**src/rtl/branch_flag_unit_pkg.sv**
```systemverilog
// Shared encodings for the branch/flag unit: ALU opcode classes, branch
// condition codes and the flush state machine encoding.
package branch_flag_unit_pkg;

    localparam logic [2:0] OP_ADD = 3'b000;
    localparam logic [2:0] OP_SUB = 3'b001;
    localparam logic [2:0] OP_XOR = 3'b010;
    localparam logic [2:0] OP_SLL = 3'b011;
    localparam logic [2:0] OP_SRL = 3'b100;
    localparam logic [2:0] OP_SRA = 3'b101;
    localparam logic [2:0] OP_LL  = 3'b110;
    localparam logic [2:0] OP_LH  = 3'b111;

    localparam logic [2:0] COND_NE = 3'b000;
    localparam logic [2:0] COND_EQ = 3'b001;
    localparam logic [2:0] COND_GT = 3'b010;
    localparam logic [2:0] COND_LT = 3'b011;
    localparam logic [2:0] COND_GE = 3'b100;
    localparam logic [2:0] COND_LE = 3'b101;
    localparam logic [2:0] COND_OV = 3'b110;
    localparam logic [2:0] COND_UN = 3'b111;

    localparam int CNT_W = 3;

    typedef enum logic {
        ST_IDLE  = 1'b0,
        ST_FLUSH = 1'b1
    } state_e;

    function automatic logic op_writes_ov(input logic [2:0] op);
        return (op == OP_ADD) || (op == OP_SUB);
    endfunction

    function automatic logic op_writes_zn(input logic [2:0] op);
        return (op != OP_LL) && (op != OP_LH);
    endfunction

endpackage

```
**src/rtl/branch_flag_unit_cond_eval.sv**
```systemverilog
// Pure combinational branch condition evaluator over a Z/OV/N flag triple.
module cond_eval
    import branch_flag_unit_pkg::*;
(
    input  logic       eff_z,
    input  logic       eff_ov,
    input  logic       eff_n,
    input  logic [2:0] cond,
    output logic       taken
);

    always_comb begin
        case (cond)
            COND_NE: taken = !eff_z;
            COND_EQ: taken = eff_z;
            COND_GT: taken = !eff_z && !eff_n;
            COND_LT: taken = eff_n;
            COND_GE: taken = eff_z || !eff_n;
            COND_LE: taken = eff_n || eff_z;
            COND_OV: taken = eff_ov;
            default: taken = 1'b1;
        endcase
    end

endmodule

```
**src/rtl/branch_flag_unit.sv**
```systemverilog
// Execute-stage flag register and branch resolver: forwards same-cycle ALU
// flags into branch decisions and issues a registered redirect plus flush.
module branch_flag_unit
    import branch_flag_unit_pkg::*;
#(
    parameter int PC_W         = 16,
    parameter int OFF_W        = 9,
    parameter int FLUSH_CYCLES = 2
) (
    input  logic             clk,
    input  logic             rst_n,
    input  logic             alu_valid,
    input  logic [2:0]       alu_opcode,
    input  logic             alu_z,
    input  logic             alu_ov,
    input  logic             alu_n,
    input  logic             br_valid,
    input  logic [2:0]       br_cond,
    input  logic [PC_W-1:0]  br_pc,
    input  logic [OFF_W-1:0] br_offset,
    output logic             flag_z,
    output logic             flag_ov,
    output logic             flag_n,
    output logic             redirect_valid,
    output logic [PC_W-1:0]  redirect_pc,
    output logic             flush,
    output logic             busy
);

    state_e           state_q, state_d;
    logic [CNT_W-1:0] cnt_q, cnt_d;
    logic             flag_z_q, flag_z_d;
    logic             flag_ov_q, flag_ov_d;
    logic             flag_n_q, flag_n_d;
    logic             redirect_valid_q, redirect_valid_d;
    logic [PC_W-1:0]  redirect_pc_q, redirect_pc_d;
    logic             flush_q, flush_d;
    logic             busy_q, busy_d;

    logic             upd_zn, upd_ov, taken;
    logic [PC_W-1:0]  offset_ext, target;

    // Everything arriving while a flush is in progress belongs to squashed instructions.
    assign upd_zn = alu_valid && (state_q == ST_IDLE) && op_writes_zn(alu_opcode);
    assign upd_ov = alu_valid && (state_q == ST_IDLE) && op_writes_ov(alu_opcode);

    assign flag_z_d  = upd_zn ? alu_z  : flag_z_q;
    assign flag_ov_d = upd_ov ? alu_ov : flag_ov_q;
    assign flag_n_d  = upd_zn ? alu_n  : flag_n_q;

    assign offset_ext = {{(PC_W-OFF_W){br_offset[OFF_W-1]}}, br_offset};
    assign target     = br_pc + PC_W'(1) + offset_ext;

    cond_eval u_cond_eval (
        .eff_z  (flag_z_d),
        .eff_ov (flag_ov_d),
        .eff_n  (flag_n_d),
        .cond   (br_cond),
        .taken  (taken)
    );

    always_comb begin
        state_d          = state_q;
        cnt_d            = cnt_q;
        redirect_valid_d = 1'b0;
        redirect_pc_d    = redirect_pc_q;
        flush_d          = flush_q;
        busy_d           = busy_q;
        case (state_q)
            ST_IDLE: begin
                if (br_valid && taken) begin
                    state_d          = ST_FLUSH;
                    cnt_d            = CNT_W'(FLUSH_CYCLES - 1);
                    redirect_valid_d = 1'b1;
                    redirect_pc_d    = target;
                    flush_d          = 1'b1;
                    busy_d           = 1'b1;
                end
            end
            default: begin
                if (cnt_q != '0) begin
                    cnt_d = cnt_q - CNT_W'(1);
                end else begin
                    state_d = ST_IDLE;
                    flush_d = 1'b0;
                    busy_d  = 1'b0;
                end
            end
        endcase
    end

    always_ff @(posedge clk or negedge rst_n) begin
        if (!rst_n) begin
            state_q          <= ST_IDLE;
            cnt_q            <= '0;
            flag_z_q         <= 1'b0;
            flag_ov_q        <= 1'b0;
            flag_n_q         <= 1'b0;
            redirect_valid_q <= 1'b0;
            redirect_pc_q    <= '0;
            flush_q          <= 1'b0;
            busy_q           <= 1'b0;
        end else begin
            state_q          <= state_d;
            cnt_q            <= cnt_d;
            flag_z_q         <= flag_z_d;
            flag_ov_q        <= flag_ov_d;
            flag_n_q         <= flag_n_d;
            redirect_valid_q <= redirect_valid_d;
            redirect_pc_q    <= redirect_pc_d;
            flush_q          <= flush_d;
            busy_q           <= busy_d;
        end
    end

    assign flag_z         = flag_z_q;
    assign flag_ov        = flag_ov_q;
    assign flag_n         = flag_n_q;
    assign redirect_valid = redirect_valid_q;
    assign redirect_pc    = redirect_pc_q;
    assign flush          = flush_q;
    assign busy           = busy_q;

endmodule

```
**config.mk**
```make
export PLATFORM = ihp-sg13g2
export DESIGN_NAME = branch_flag_unit
export DESIGN_NICKNAME = d
export VERILOG_FILES = /design/src/rtl/branch_flag_unit_pkg.sv /design/src/rtl/branch_flag_unit_cond_eval.sv /design/src/rtl/branch_flag_unit.sv
export SDC_FILE = /design/constraint.sdc
export NUM_CORES = 1
export LEC_CHECK = 0
export BUFFER_PORTS_ARGS = -buffer_cell sg13g2_buf_4
export CORE_AREA = 18 18 95 98
export DETAILED_ROUTE_END_ITERATION = 8
export DIE_AREA = 0 0 113 116
export PLACE_DENSITY = 0.79
export SLEW_MARGIN = 20
export SYNTH_ARGS = -nofsm -noshare
export SYNTH_HDL_FRONTEND = slang
export SYNTH_HIERARCHICAL = 1
export SYNTH_SLANG_ARGS = --single-unit
```
**constraint.sdc**
```tcl
create_clock -name clk -period 2 [get_ports clk]
set_input_delay 0.4 -clock clk [delete_from_list [all_inputs] [get_ports clk]]
set_output_delay 0.4 -clock clk [all_outputs]
set_load 0.005 [all_outputs]
```
After elaboration in Yosys (flattened, before gate mapping)
Cells that the tools add are included.
{"block": "totals", "register_bits": 25, "inputBits": 38, "output_inout_bits": 22, "wordCells": 55}
{"block": "classes", "n_addsub": 3, "eq_ne": 11, "muxes": 14, "n_bitwise": 1, "n_reduce_logical": 18}
{"op": "$add A16 B1 Y16 const B", "n": 1}
{"op": "$add A16 B16 Y16", "n": 1}
{"op": "$mux W1", "n": 10}
{"op": "$eq A3 B3 Y1 const B", "n": 3}
{"op": "$mux W3", "n": 3}
{"op": "$pmux W1 S7", "n": 1}
{"op": "$eq A3 B1 Y1 const B", "n": 2}
{"op": "$eq A3 B2 Y1 const B", "n": 2}
{"op": "$logic_and A1 B1 Y1", "n": 6}
{"op": "$logic_not A3 Y1", "n": 2}
{"op": "$ne A3 B3 Y1 const B", "n": 2}
{"op": "$reduce_and A2 Y1", "n": 3}
{"op": "$logic_or A1 B1 Y1", "n": 3}
{"op": "$reduce_bool A3 Y1", "n": 1}
{"op": "$sub A3 B1 Y3 const B", "n": 1}
{"op": "$logic_not A1 Y1", "n": 2}
{"op": "$ne A2 B1 Y1 const B", "n": 1}
{"op": "$ne A2 B2 Y1 const B", "n": 1}
{"op": "$reduce_bool A2 Y1", "n": 1}
{"op": "$not A1 Y1", "n": 1}

Depth between registers and ports, before layout
Gate-level depths: netlist (run 1).
{"block": "depth", "ltp_word": 10, "depth_mapped": 13, "mapped_depth_nobuf": 12}

Cells and area by module
The synthesis (run 1) kept the hierarchy.
{"module": "branch_flag_unit", "n_inst": 1, "cells_each": 182, "area_per_inst_um2": 2832.2, "seq_area_each_um2": 1224.7}
{"module": "cond_eval", "n_inst": 1, "cells_each": 12, "area_per_inst_um2": 114.3, "seq_area_each_um2": 0.0}

Worst setup path before layout (run 1)
Ideal clock, no wire load.
{"block": "synth_timing", "path_kind": "in2reg", "from": "input port alu_valid", "to": "register redirect_pc_q[15], in the netlist redirect_pc[15]", "setup_time_ps": 127, "arrival_ps": 1636, "t_required_ps": 1873, "path_slack_ps": 238, "cell_stages": 13, "n_path_buf": 1, "cell_sequence": "nand2b_1 a21o_1 mux2_1 and2_1 a221oi_1 a21o_1 nand2_1 or2_1 buf_1 inv_1 and3_1 a221oi_1 o21ai_1"}
{"block": "synth_via", "elab_chain_len": 8, "word_cells_on_any_way": 14, "classes_between": "4 x mux; 10 x reduce/logical"}
{"item": "start, declared", "line_no": "branch_flag_unit.sv:12", "text": "input logic alu_valid,"}
{"item": "$logic_and A1 B1 Y1 (*) (2 in series)", "line_no": "branch_flag_unit.sv:44", "text": "assign upd_zn = alu_valid && (state_q == ST_IDLE) && op_writes_zn(alu_opcode);"}
{"item": "$mux W1 (*)", "line_no": "branch_flag_unit.sv:49", "text": "assign flag_n_d = upd_zn ? alu_n : flag_n_q;"}
{"item": "named net flag_n_d", "line_no": "branch_flag_unit.sv:34", "text": "logic flag_n_q, flag_n_d;"}
{"item": "$logic_not A1 Y1", "line_no": "branch_flag_unit_cond_eval.sv:16, branch_flag_unit_cond_eval.sv:18"}
{"item": "$logic_or A1 B1 Y1 / $logic_and A1 B1 Y1 (equally long branches)", "line_no": "branch_flag_unit_cond_eval.sv:18, branch_flag_unit_cond_eval.sv:16"}
{"item": "$pmux W1 S7 (*)", "line_no": "branch_flag_unit_cond_eval.sv:13", "text": "case (cond)"}
{"item": "named net taken", "line_no": "branch_flag_unit.sv:40", "text": "logic upd_zn, upd_ov, taken;"}
{"item": "$logic_and A1 B1 Y1 (*)", "line_no": "branch_flag_unit.sv:71", "text": "if (br_valid && taken) begin"}
{"item": "$reduce_and A2 Y1 (no source line) (*)"}
{"item": "end signal, assigned", "line_no": "branch_flag_unit.sv:110", "text": "redirect_pc_q <= redirect_pc_d;"}
{"item": "end, declared", "line_no": "branch_flag_unit.sv:36", "text": "logic [PC_W-1:0] redirect_pc_q, redirect_pc_d;"}
The timed path passes the listed nets; every way through them passes the cells marked *.
A chain may end at the register's enable or synchronous reset.

Worst setup path after layout (run 1)
{"block": "layout_timing", "from": "input port alu_valid", "to": "register cnt_q[1]"}
{"block": "layout_via", "elab_chain_len": 9, "word_cells_on_any_way": 15, "classes_between": "4 x mux; 11 x reduce/logical"}
{"item": "$logic_and A1 B1 Y1 (*) (2 in series)", "line_no": "branch_flag_unit.sv:44"}
{"item": "$mux W1 (*)", "line_no": "branch_flag_unit.sv:49"}
{"item": "named net flag_n_d", "line_no": "branch_flag_unit.sv:34"}
{"item": "$logic_not A1 Y1", "line_no": "branch_flag_unit_cond_eval.sv:16, branch_flag_unit_cond_eval.sv:18"}
{"item": "$logic_or A1 B1 Y1 / $logic_and A1 B1 Y1 (equally long branches)", "line_no": "branch_flag_unit_cond_eval.sv:18, branch_flag_unit_cond_eval.sv:16"}
{"item": "$pmux W1 S7 (*)", "line_no": "branch_flag_unit_cond_eval.sv:13"}
{"item": "named net taken", "line_no": "branch_flag_unit.sv:40"}
{"item": "$logic_and A1 B1 Y1 (*)", "line_no": "branch_flag_unit.sv:71"}
{"item": "$reduce_bool A2 Y1 (no source line) (*)"}
{"item": "$reduce_and A2 Y1 (no source line) (*)"}
{"item": "end signal, assigned", "line_no": "branch_flag_unit.sv:105", "text": "cnt_q <= cnt_d;"}
{"item": "end, declared", "line_no": "branch_flag_unit.sv:31", "text": "logic [CNT_W-1:0] cnt_q, cnt_d;"}
Marks and branches as above.

==> qor.txt, run 1 <==
Reg power frac -> 56.4%
Chip Width -> 113 um
Hold wc startpoint -> redirect_pc[3]
Total track usage -> 6.28%
Pwr dens -> 477 nW/um^2
Routed vias -> 1536
CTS H-tree depth -> 2
Static leakage -> 142 nW
Flop-to-flop setup slack -> 0.30 ns
Routed wire per std cell -> 21.4 um
Reg2Reg Depth -> 12
Share of cells above drive strength 1 -> 26.4%
Hold violation count in the final report -> 0
IO Port Bufs -> 58
HPWL Detailed -> 4850 um
Initial antenna violation count -> 0
Pwr Total -> 1.87 mW
Critical Path Source -> alu_valid
Tcrit/Tclk final -> 85.6%
Clk slew on worst S/H paths -> 0.04 ns
GPL Wtd Cong -> 0.513
Data required, critical path -> 2.07 ns
Unique cell type count in the Yosys netlist -> 29
CP startpoint kind -> primary input
Routed Antenna Nets -> 0
Hold Worst Slack -> 0.290 ns
Worst-path fanout max -> 6
Outcome -> finished, final reports clean
Fill count -> 298
NetSw -> 0.438 mW
Worst endpoint data arrival time -> 1.78 ns
Maximum VDD drop -> 2.70 mV
Flops & latches, synth -> 25
Vias in the first global route -> 1496
Synth top cells by count -> 26 x nand2_1, 26 x o21ai_1, 25 x dfrbpq_1, 17 x xnor2_1, 12 x nor2_1
Global-route wire length before repair -> 9220 um
Crit path to -> cnt_q[1]
CTS tree -> done
Most used DFF post-synth -> dfrbpq_1
FP Rows -> 20
Multi-input logic area -> 1620 um^2
Switch share -> 23.4%
Ranking of synthesized cells by area -> dfrbpq_1 42%, xnor2_1 8.4%, o21ai_1 8.0%
Layout area overhead -> 33.2%
Hold-fix buffers, CTS -> 0
Gate power share -> 33.0%
CTS sink cnt -> 25
Post-Syn Area -> 2950 um^2
Setup Fix Bufs, Post-CTS -> 0
DRC -> 0
Initial Util -> 51.1%
First-pass detailed-route iteration total -> 4
Die Area -> 13100 um^2
Critical path capture point type -> register
Minimum clock period -> 1.71 ns
Internal -> 1.43 mW
Diodes inserted -> 0
Max-fanout violation count -> 0
Reg-to-Reg Start -> state_q
Root buf cell -> buf_4
Post-Route WL -> 5660 um
TAP cells -> 0
Seq/Total Area, Yosys -> 41.6%
Avg Synthesized Cell Area -> 15.2 um^2
FF/Latch Area -> 1220 um^2
Max-Cap Viols -> 0
Clock share of power -> 10.5%
Kind of critical path -> primary input to register
Post-CTS sizing -> 0
Synth Instances -> 194
Hold Crit Class -> register to register
Peak Freq -> 584 MHz
Largest net degree at the start of global routing -> 9
Actual slew at the worst max-slew pin -> 0.396 ns
Num ports -> 60
Core Region -> 5770 um^2
Final Max Slew Viols -> 0
Synth top area share -> 41.6%
YS warnings -> 4
Synth area leader -> dfrbpq_1
Vias/cell -> 5.80
Mapped Nets -> 232
R2R Path End -> cnt_q[1]
Grt ovf -> 0
Worst skew pair latency -> 0.19 ns
Final #Nets -> 302
Final setup fails -> 0
CTS buffer count -> 5
Slew headroom -> 84.2%
Setup TNS -> 0 ns
RSZ-0062 raised after global routing -> false
Starting DRC count in detailed routing -> 62
Final clock skew -> 0.00106 ns
Clock Path Buffers -> 2
Die Span Y -> 116 um
-- worst min path at each step --
stage                endpoint  slack [ns]  depth (start not counted)
2_1_floorplan        cnt_q[2]        0.27                          1
3_3_place_gp   redirect_pc[1]        0.27                          2
3_5_place_dp   redirect_pc[1]        0.28                          2
4_1_cts        redirect_pc[1]        0.29                          2
5_1_grt        redirect_pc[3]        0.31                          2
6_report       redirect_pc[3]        0.29                          2
-- layout make-up --
cell class,count,area share (%)
clock buffers,5,1.85
clock inverters,3,0.416
inverters,10,1.39
multi-input cells,153,41.2
flip-flops and latches,25,31.2
repair buffers,69,23.9
-- cells in the final DEF, fill, tap and decap left out, types with 5 or more instances in the layout --
cell type  instances
a221oi_1           6
buf_1              7
buf_4             65
dfrbpq_1          25
inv_1             13
mux2_1             8
nand2_1           26
nand3_1            6
nand4_1            5
nor2_1            12
o21ai_1           26
xnor2_1           17
xor2_1             5
-- registers in the layout, indices dropped and copies added (netlist names) --
| signal | flops |
|---|---|
| flag_n | 1 |
| busy | 1 |
| redirect_valid | 1 |
| flag_ov | 1 |
| cnt_q | 3 |
| redirect_pc | 16 |
| state_q | 1 |
| flag_z | 1 |
-- critical path, cell delays in order --
cell,delay [ns]
buf_4,0.06
nand2b_1,0.07
a21o_1,0.14
mux2_1,0.18
and2_1,0.10
a221oi_1,0.12
a21o_1,0.14
nand2_1,0.07
or2_1,0.12
inv_1,0.11
a21oi_1,0.10
o21ai_1,0.13
o21ai_1,0.05
-- metrics by stage --
step	instances	setup slack [ns]	util, %	area [um^2]
5_1_grt	265	0.131	68.0	3920
3_3_place_gp	257	0.106	66.5	3840
6_report	265	0.289	68.0	3920
3_5_place_dp	257	0.0799	66.5	3840
2_1_floorplan	194	0.238	-	2950
4_1_cts	265	0.276	68.0	3920
-- kinds of logic after synthesis --
logic type	Yosys count	synth area share (%)
AO/OA/AOI/OAI	43	15.1
XOR/XNOR	22	10.8
buffers and inverters	16	3.57
flip-flops	25	41.6
multiplexers	8	4.93
AND/OR/NAND/NOR	80	24.0
-- power by group through the flow --
stage,combinational (mW),sequential (mW),clock [mW]
2_1_floorplan,0.263,1.05,0
3_3_place_gp,0.616,1.06,0
3_5_place_dp,0.626,1.07,0
4_1_cts,0.629,1.06,0.204
5_1_grt,0.689,1.08,0.226
6_report,0.618,1.06,0.197
-- routing by layer --
metal,global-route usage (%),wire length (um)
Metal2,15.8,2980
Metal4,0,93
Metal3,9.88,2580
Metal5,0,0
Power figures use the tool's default switching activity.
==> run 2: changes to the inputs <==
Settings changed: ABC_AREA from default to 1, CORE_AREA 18 18 95 98 to 18 18 94 97, DIE_AREA 0 0 113 116 to 0 0 112 115, PLACE_DENSITY 0.79 to 0.8.
==> qor.txt, run 2 <==
Outcome -> finished, final reports clean (unchanged)
Root buf cell -> buf_4 (unchanged)
Critical path capture point type -> register (unchanged)
Diodes inserted -> 0 (unchanged)
Actual slew at the worst max-slew pin -> 0.205 ns (was 0.396 ns)
Largest net degree at the start of global routing -> 9 (unchanged)
CP startpoint kind -> primary input (unchanged)
Synth top area share -> 42.5% (was 41.6%)
Peak Freq -> 552 MHz (was 584 MHz)
CTS sink cnt -> 25 (unchanged)
Worst-path fanout max -> 6 (unchanged)
Pwr dens -> 502 nW/um^2 (was 477 nW/um^2)
GPL Wtd Cong -> 0.477 (was 0.513)
Clk slew on worst S/H paths -> 0.05 ns (was 0.04 ns)
Minimum clock period -> 1.81 ns (was 1.71 ns)
Most numerous cell in the Yosys netlist -> nor2_1
Post-Syn Area -> 2880 um^2 (was 2950 um^2)
Share of cells above drive strength 1 -> 31.3% (was 26.4%)
Total track usage -> 6.09% (was 6.28%)
Setup Fix Bufs, Post-CTS -> 0 (unchanged)
Flops & latches, synth -> 25 (unchanged)
Max-Cap Viols -> 0 (unchanged)
Routed Antenna Nets -> 0 (unchanged)
Most used DFF post-synth -> dfrbpq_1 (unchanged)
Final clock skew -> 0.00310 ns (was 0.00106 ns)
Data required, critical path -> 2.07 ns (about the same)
Worst endpoint data arrival time -> 1.88 ns (was 1.78 ns)
DP Cell Count -> 264 (was 257)
Synth area leader -> dfrbpq_1 (unchanged)
Avg Synthesized Cell Area -> 14.5 um^2 (was 15.2 um^2)
Hold Crit Class -> register to register (unchanged)
Most frequent cells in the layout -> 63 x buf_4, 27 x nor2_1, 26 x nand2_1 (was 65 x buf_4, 26 x nand2_1, 26 x o21ai_1)
Core Region -> 5700 um^2 (was 5770 um^2)
Synth top cells by count -> 27 x nor2_1, 26 x nand2_1, 25 x dfrbpq_1, 17 x a21oi_1, 17 x inv_1 (was 26 x nand2_1, 26 x o21ai_1, 25 x dfrbpq_1, 17 x xnor2_1, 12 x nor2_1)
Clock Path Buffers -> 2 (unchanged)
Vias in the first global route -> 1445 (was 1496)
Most common cell after layout, fill and taps aside -> buf_4 (unchanged)
Metal4 Usage GRT -> 0% (unchanged)
Die Area -> 12900 um^2 (was 13100 um^2)
Final setup fails -> 0 (unchanged)
Die Span Y -> 115 um (was 116 um)
Initial antenna violation count -> 0 (unchanged)
Seq/Total Area, Yosys -> 42.5% (was 41.6%)
Most Used Layer, Global Route -> Metal2 (unchanged)
FP Rows -> 20 (unchanged)
Hold violation count in the final report -> 0 (unchanged)
CTS tree -> done (unchanged)
Final Non-Filler Cells -> 272 (was 265)
CTS H-tree depth -> 2 (unchanged)
Post-Route WL -> 5410 um (was 5660 um)
Num ports -> 60 (unchanged)
Static leakage -> 142 nW (about the same)
Synth Instances -> 199 (was 194)
Grt ovf -> 0 (unchanged)
DRC -> 0 (unchanged)
Routed vias -> 1410 (was 1536)
Chip Width -> 112 um (was 113 um)
Slew headroom -> 91.8% (was 84.2%)
Global-route wire length before repair -> 8630 um (was 9220 um)
IO Port Bufs -> 58 (unchanged)
Layout area overhead -> 33.1% (was 33.2%)
Starting DRC count in detailed routing -> 39 (was 62)
Final #Nets -> 309 (was 302)
Max-fanout violation count -> 0 (unchanged)
Mapped Nets -> 237 (was 232)
Pwr Total -> 1.92 mW (was 1.87 mW)
Final Util -> 67.3% (was 68.0%)
Fill count -> 296 (was 298)
Kind of critical path -> primary input to register (unchanged)
Metal2 usage -> 16.8% (was 15.8%)
RSZ-0062 raised after global routing -> false (unchanged)
Final setup margin -> 0.187 ns (was 0.289 ns)
Maximum VDD drop -> 4.65 mV (was 2.70 mV)
Max reg flops -> 16 (unchanged)
Initial Util -> 50.5% (was 51.1%)
Worst skew pair latency -> 0.19 ns (about the same)
HPWL Detailed -> 4770 um (was 4850 um)
Routed wire per std cell -> 19.9 um (was 21.4 um)
YS warnings -> 4 (unchanged)
Hold-fix buffers, CTS -> 0 (unchanged)
First-pass detailed-route iteration total -> 4 (unchanged)
TAP cells -> 0 (unchanged)
Unique cell type count in the Yosys netlist -> 26 (was 29)
Dpl ws -> -0.00746 ns (was 0.0799 ns)
Tcrit/Tclk final -> 90.7% (was 85.6%)
Ranking of synthesized cells by area -> dfrbpq_1 43%, xor2_1 7.6%, nor2_1 6.8% (was dfrbpq_1 42%, xnor2_1 8.4%, o21ai_1 8.0%)
Vias/cell -> 5.18 (was 5.80)
Post-CTS sizing -> 0 (unchanged)
CTS buffer count -> 5 (unchanged)
Final Max Slew Viols -> 0 (unchanged)
Metal3 usage -> 8.72% (was 9.88%)
[run 2: kinds of logic after synthesis]
group,after synthesis,share of synthesized area (%)
AO/OA/AOI/OAI,31,9.89
XOR/XNOR,23,11.6
buffers and inverters,24,6.11
flip-flops,25,42.5
multiplexers,3,1.89
AND/OR/NAND/NOR,93,28.0
[run 2: metrics by stage]
stage	hold slack [ns]	cell area (um^2)	TNS, ns
floorplan	0.268	2880	0
global placement	0.278	3740	0
detailed placement	0.286	3740	-0.00746
CTS	0.301	3830	0
global route	0.316	3830	0
finish	0.301	3830	0
[run 2: final cells by class]
cell class                      count  area, um^2  area share [%]
Sequential cell                    25        1220            32.0
Multi-Input combinational cell    150        1480            38.6
Clock buffer                        5        72.6            1.89
Inverter                           18        99.8            2.60
Timing Repair Buffer               71         940            24.5
Clock inverter                      3        16.3           0.426
[run 2: worst max-delay path, cell delays in order]
cell     delay (ns)
buf_4          0.06
nor2b_1        0.14
o21ai_1        0.14
mux2_1         0.25
nor3_2         0.07
nor2_1         0.08
nor2_1         0.05
nor2_1         0.06
nand2_1        0.07
nor2_1         0.13
buf_1          0.18
buf_1          0.15
nor2_1         0.05
a21oi_1        0.06
[run 2: final timing paths]
path,from,cells after the start,slack [ns],to
min reg2reg,cnt_q[2],1,0.30,cnt_q[2]
max reg2reg,state_q,13,0.29,redirect_pc[4]
min in group asynchronous,rst_n,1,0.40,busy
min,cnt_q[2],1,0.30,cnt_q[2]
max,alu_valid,14,0.19,redirect_pc[4]
max in group asynchronous,rst_n,3,1.10,flag_ov
[run 2: power breakdown]
part | switching (mW) | total, mW | internal, mW
logic | 0.294 | 0.668 | 0.374
registers | 0.0782 | 1.06 | 0.979
clock network | 0.103 | 0.199 | 0.0968
total | 0.475 | 1.92 | 1.45
[run 2: layer usage]
metal	vias up	wire length, um
Metal1	797	-
Metal2	601	3210
Metal3	12	2170
Metal4	0	30
Metal5	-	0
==> run 3: changes to the inputs <==
==> constraint.sdc (replaced) <==
create_clock -name clk -period 2 [get_ports clk]
set_input_delay 0.2 -clock clk [delete_from_list [all_inputs] [get_ports clk]]
set_output_delay 0.2 -clock clk [all_outputs]
set_load 0.005 [all_outputs]
==> qor.txt, run 3 (synthesis results as in run 2) <==
Outcome -> finished, final reports clean (unchanged)
Largest stage delay, worst path -> 0.23 ns (was 0.25 ns)
Routed Antenna Nets -> 0 (unchanged)
Grt ovf -> 0 (unchanged)
Most common cell after layout, fill and taps aside -> buf_4 (unchanged)
First-pass detailed-route iteration total -> 4 (unchanged)
Setup Fix Bufs, Post-CTS -> 0 (unchanged)
R2R Path End -> redirect_pc[9] (was redirect_pc[4])
Total track usage -> 5.95% (was 6.09%)
Chip Width -> 112 um (unchanged)
Layout area overhead -> 32.0% (was 33.1%)
HPWL Detailed -> 4530 um (was 4770 um)
Routed wl Metal4 -> 57 um (was 30 um)
Dpl ws -> 0.143 ns (was -0.00746 ns)
Cell mode on critical path -> nor2_1 (unchanged)
Multi-input logic area -> 1480 um^2 (unchanged)
Data required, critical path -> 2.07 ns (about the same)
Routed wire per std cell -> 19.9 um (about the same)
Die Area -> 12900 um^2 (unchanged)
Diodes inserted -> 0 (unchanged)
Actual slew at the worst max-slew pin -> 0.227 ns (was 0.205 ns)
DRC -> 0 (unchanged)
Routed wire length on Metal3 -> 2210 um (was 2170 um)
Global-route wire length before repair -> 8450 um (was 8630 um)
CTS tree -> done (unchanged)
Critical path capture point type -> register (unchanged)
Slew headroom -> 90.9% (was 91.8%)
Final setup fails -> 0 (unchanged)
Die Span Y -> 115 um (unchanged)
Final Max Slew Viols -> 0 (unchanged)
CTS sink cnt -> 25 (unchanged)
Max reg flops -> 16 (unchanged)
FF/Latch Area -> 1220 um^2 (unchanged)
Worst-path fanout max -> 8 (was 6)
Clk slew on worst S/H paths -> 0.05 ns (about the same)
Clock Path Buffers -> 2 (unchanged)
Hold Worst Slack -> 0.187 ns (was 0.301 ns)
Root buf cell -> buf_4 (unchanged)
Peak Freq -> 578 MHz (was 552 MHz)
TAP cells -> 0 (unchanged)
Maximum VDD drop -> 6.34 mV (was 4.65 mV)
Hold Crit Class -> primary input to asynchronous set/reset pin (was register to register)
CP startpoint kind -> register (was primary input)
Final #Nets -> 305 (was 309)
Final setup margin -> 0.269 ns (was 0.187 ns)
Largest net degree at the start of global routing -> 9 (unchanged)
Initial antenna violation count -> 0 (unchanged)
Flop-to-flop setup slack -> 0.27 ns (was 0.29 ns)
Setup TNS -> 0 ns (unchanged)
CTS buffer count -> 5 (unchanged)
IO Port Bufs -> 58 (unchanged)
GPL Wtd Cong -> 0.476 (was 0.477)
Pwr dens -> 506 nW/um^2 (was 502 nW/um^2)
Critical Path, Cell by Cell -> nor2b_1, o21ai_1, mux2_1, nor2_2, nand2_2, nand2b_2, nor2_1, nor2_1, nand2_1, nor2_1, buf_1, buf_2, nor2_1, a21oi_1 (was buf_4, nor2b_1, o21ai_1, mux2_1, nor3_2, nor2_1, nor2_1, nor2_1, nand2_1, nor2_1, buf_1, buf_1, nor2_1, a21oi_1)
Static leakage -> 138 nW (was 142 nW)
Max-Cap Viols -> 0 (unchanged)
Minimum clock period -> 1.73 ns (was 1.81 ns)
Wl on Metal2 -> 3040 um (was 3210 um)
Crit-path slowest cell -> mux2_1 (unchanged)
Kind of critical path -> register to register (was primary input to register)
Crit path max-delay family -> simple AND/OR/NAND/NOR gates (unchanged)
Reg2Reg Depth -> 14 (was 13)
Hold violation count in the final report -> 0 (unchanged)
Vias/cell -> 5.13 (was 5.18)
Most frequent cells in the layout -> 63 x buf_4, 27 x nor2_1, 26 x nand2_1 (unchanged)
Vias in the first global route -> 1477 (was 1445)
Hold-fix buffers, CTS -> 0 (unchanged)
Share of cells above drive strength 1 -> 31.3% (about the same)
Final clock skew -> 0.00224 ns (was 0.00310 ns)
Post-CTS sizing -> 0 (unchanged)
Routed vias -> 1374 (was 1410)
Tcrit/Tclk final -> 86.6% (was 90.7%)
FP Rows -> 20 (unchanged)
Core Region -> 5700 um^2 (unchanged)
CTS H-tree depth -> 2 (unchanged)
Worst endpoint data arrival time -> 1.80 ns (was 1.88 ns)
Reg-to-Reg Start -> state_q (unchanged)
Starting DRC count in detailed routing -> 28 (was 39)
Fill count -> 329 (was 296)
Post-Route WL -> 5320 um (was 5410 um)
RSZ-0062 raised after global routing -> false (unchanged)
Max-fanout violation count -> 0 (unchanged)
Crit path buf inv count -> 2 (was 3)
Num ports -> 60 (unchanged)
Worst skew pair latency -> 0.19 ns (about the same)
Initial Util -> 50.5% (unchanged)
[run 3: changes by cell type in the layout (fill, tap and decap cells not counted)]
| cell | before | now |
|---|---|---|
| buf_1 | 11 | 8 |
| buf_2 | 2 | 1 |
[run 3: worst reg2reg max path: stages, from the launching register on]
cell      delay (ns)
dfrbpq_1        0.20
nor2b_1         0.10
o21ai_1         0.12
mux2_1          0.23
nor2_2          0.09
nand2_2         0.06
nand2b_2        0.03
nor2_1          0.04
nor2_1          0.05
nand2_1         0.07
nor2_1          0.19
buf_1           0.18
buf_2           0.14
nor2_1          0.05
a21oi_1         0.06
[run 3: stage by stage]
step | utilization (%) | cells | area (um^2) | power, mW
2_1_floorplan | - | 199 | 2880 | 1.35
3_3_place_gp | 65.2 | 260 | 3710 | 1.71
3_5_place_dp | 65.2 | 260 | 3710 | 1.74
4_1_cts | 66.7 | 268 | 3800 | 1.94
5_1_grt | 66.7 | 268 | 3800 | 2.03
6_report | 66.7 | 268 | 3800 | 1.92
[run 3: per-layer routing]
layer   track usage [%]  vias to the layer above  part of all wire, %
Metal1                -                      794                    -
Metal2             15.6                      569                   57
Metal3             9.11                        9                   41
Metal4                0                        2                  1.1
Metal5                0                        -                 0.30
[run 3: worst max path at each step]
stage	startpoint	slack [ns]	depth (start not counted)	endpoint
floorplan	br_pc[0]	0.50	18	redirect_pc[14]
global placement	alu_valid	0.20	14	redirect_pc[9]
detailed placement	alu_opcode[1]	0.14	15	redirect_pc[10]
CTS	state_q	0.25	14	redirect_pc[8]
global route	state_q	0.07	13	redirect_pc[8]
finish	state_q	0.27	14	redirect_pc[9]
[run 3: final cells by class]
cell class / instances / area share [%]
clock buffers: 5 / 1.91
flip-flops and latches: 25 / 32.2
inverters: 18 / 2.63
repair buffers: 67 / 23.9
clock inverters: 3 / 0.430
multi-input cells: 150 / 38.9
[run 3: report_power, final]
group	total, mW	internal [mW]	switching (mW)
clock	0.201	0.0968	0.104
combinational	0.666	0.369	0.297
sequential	1.06	0.979	0.0777
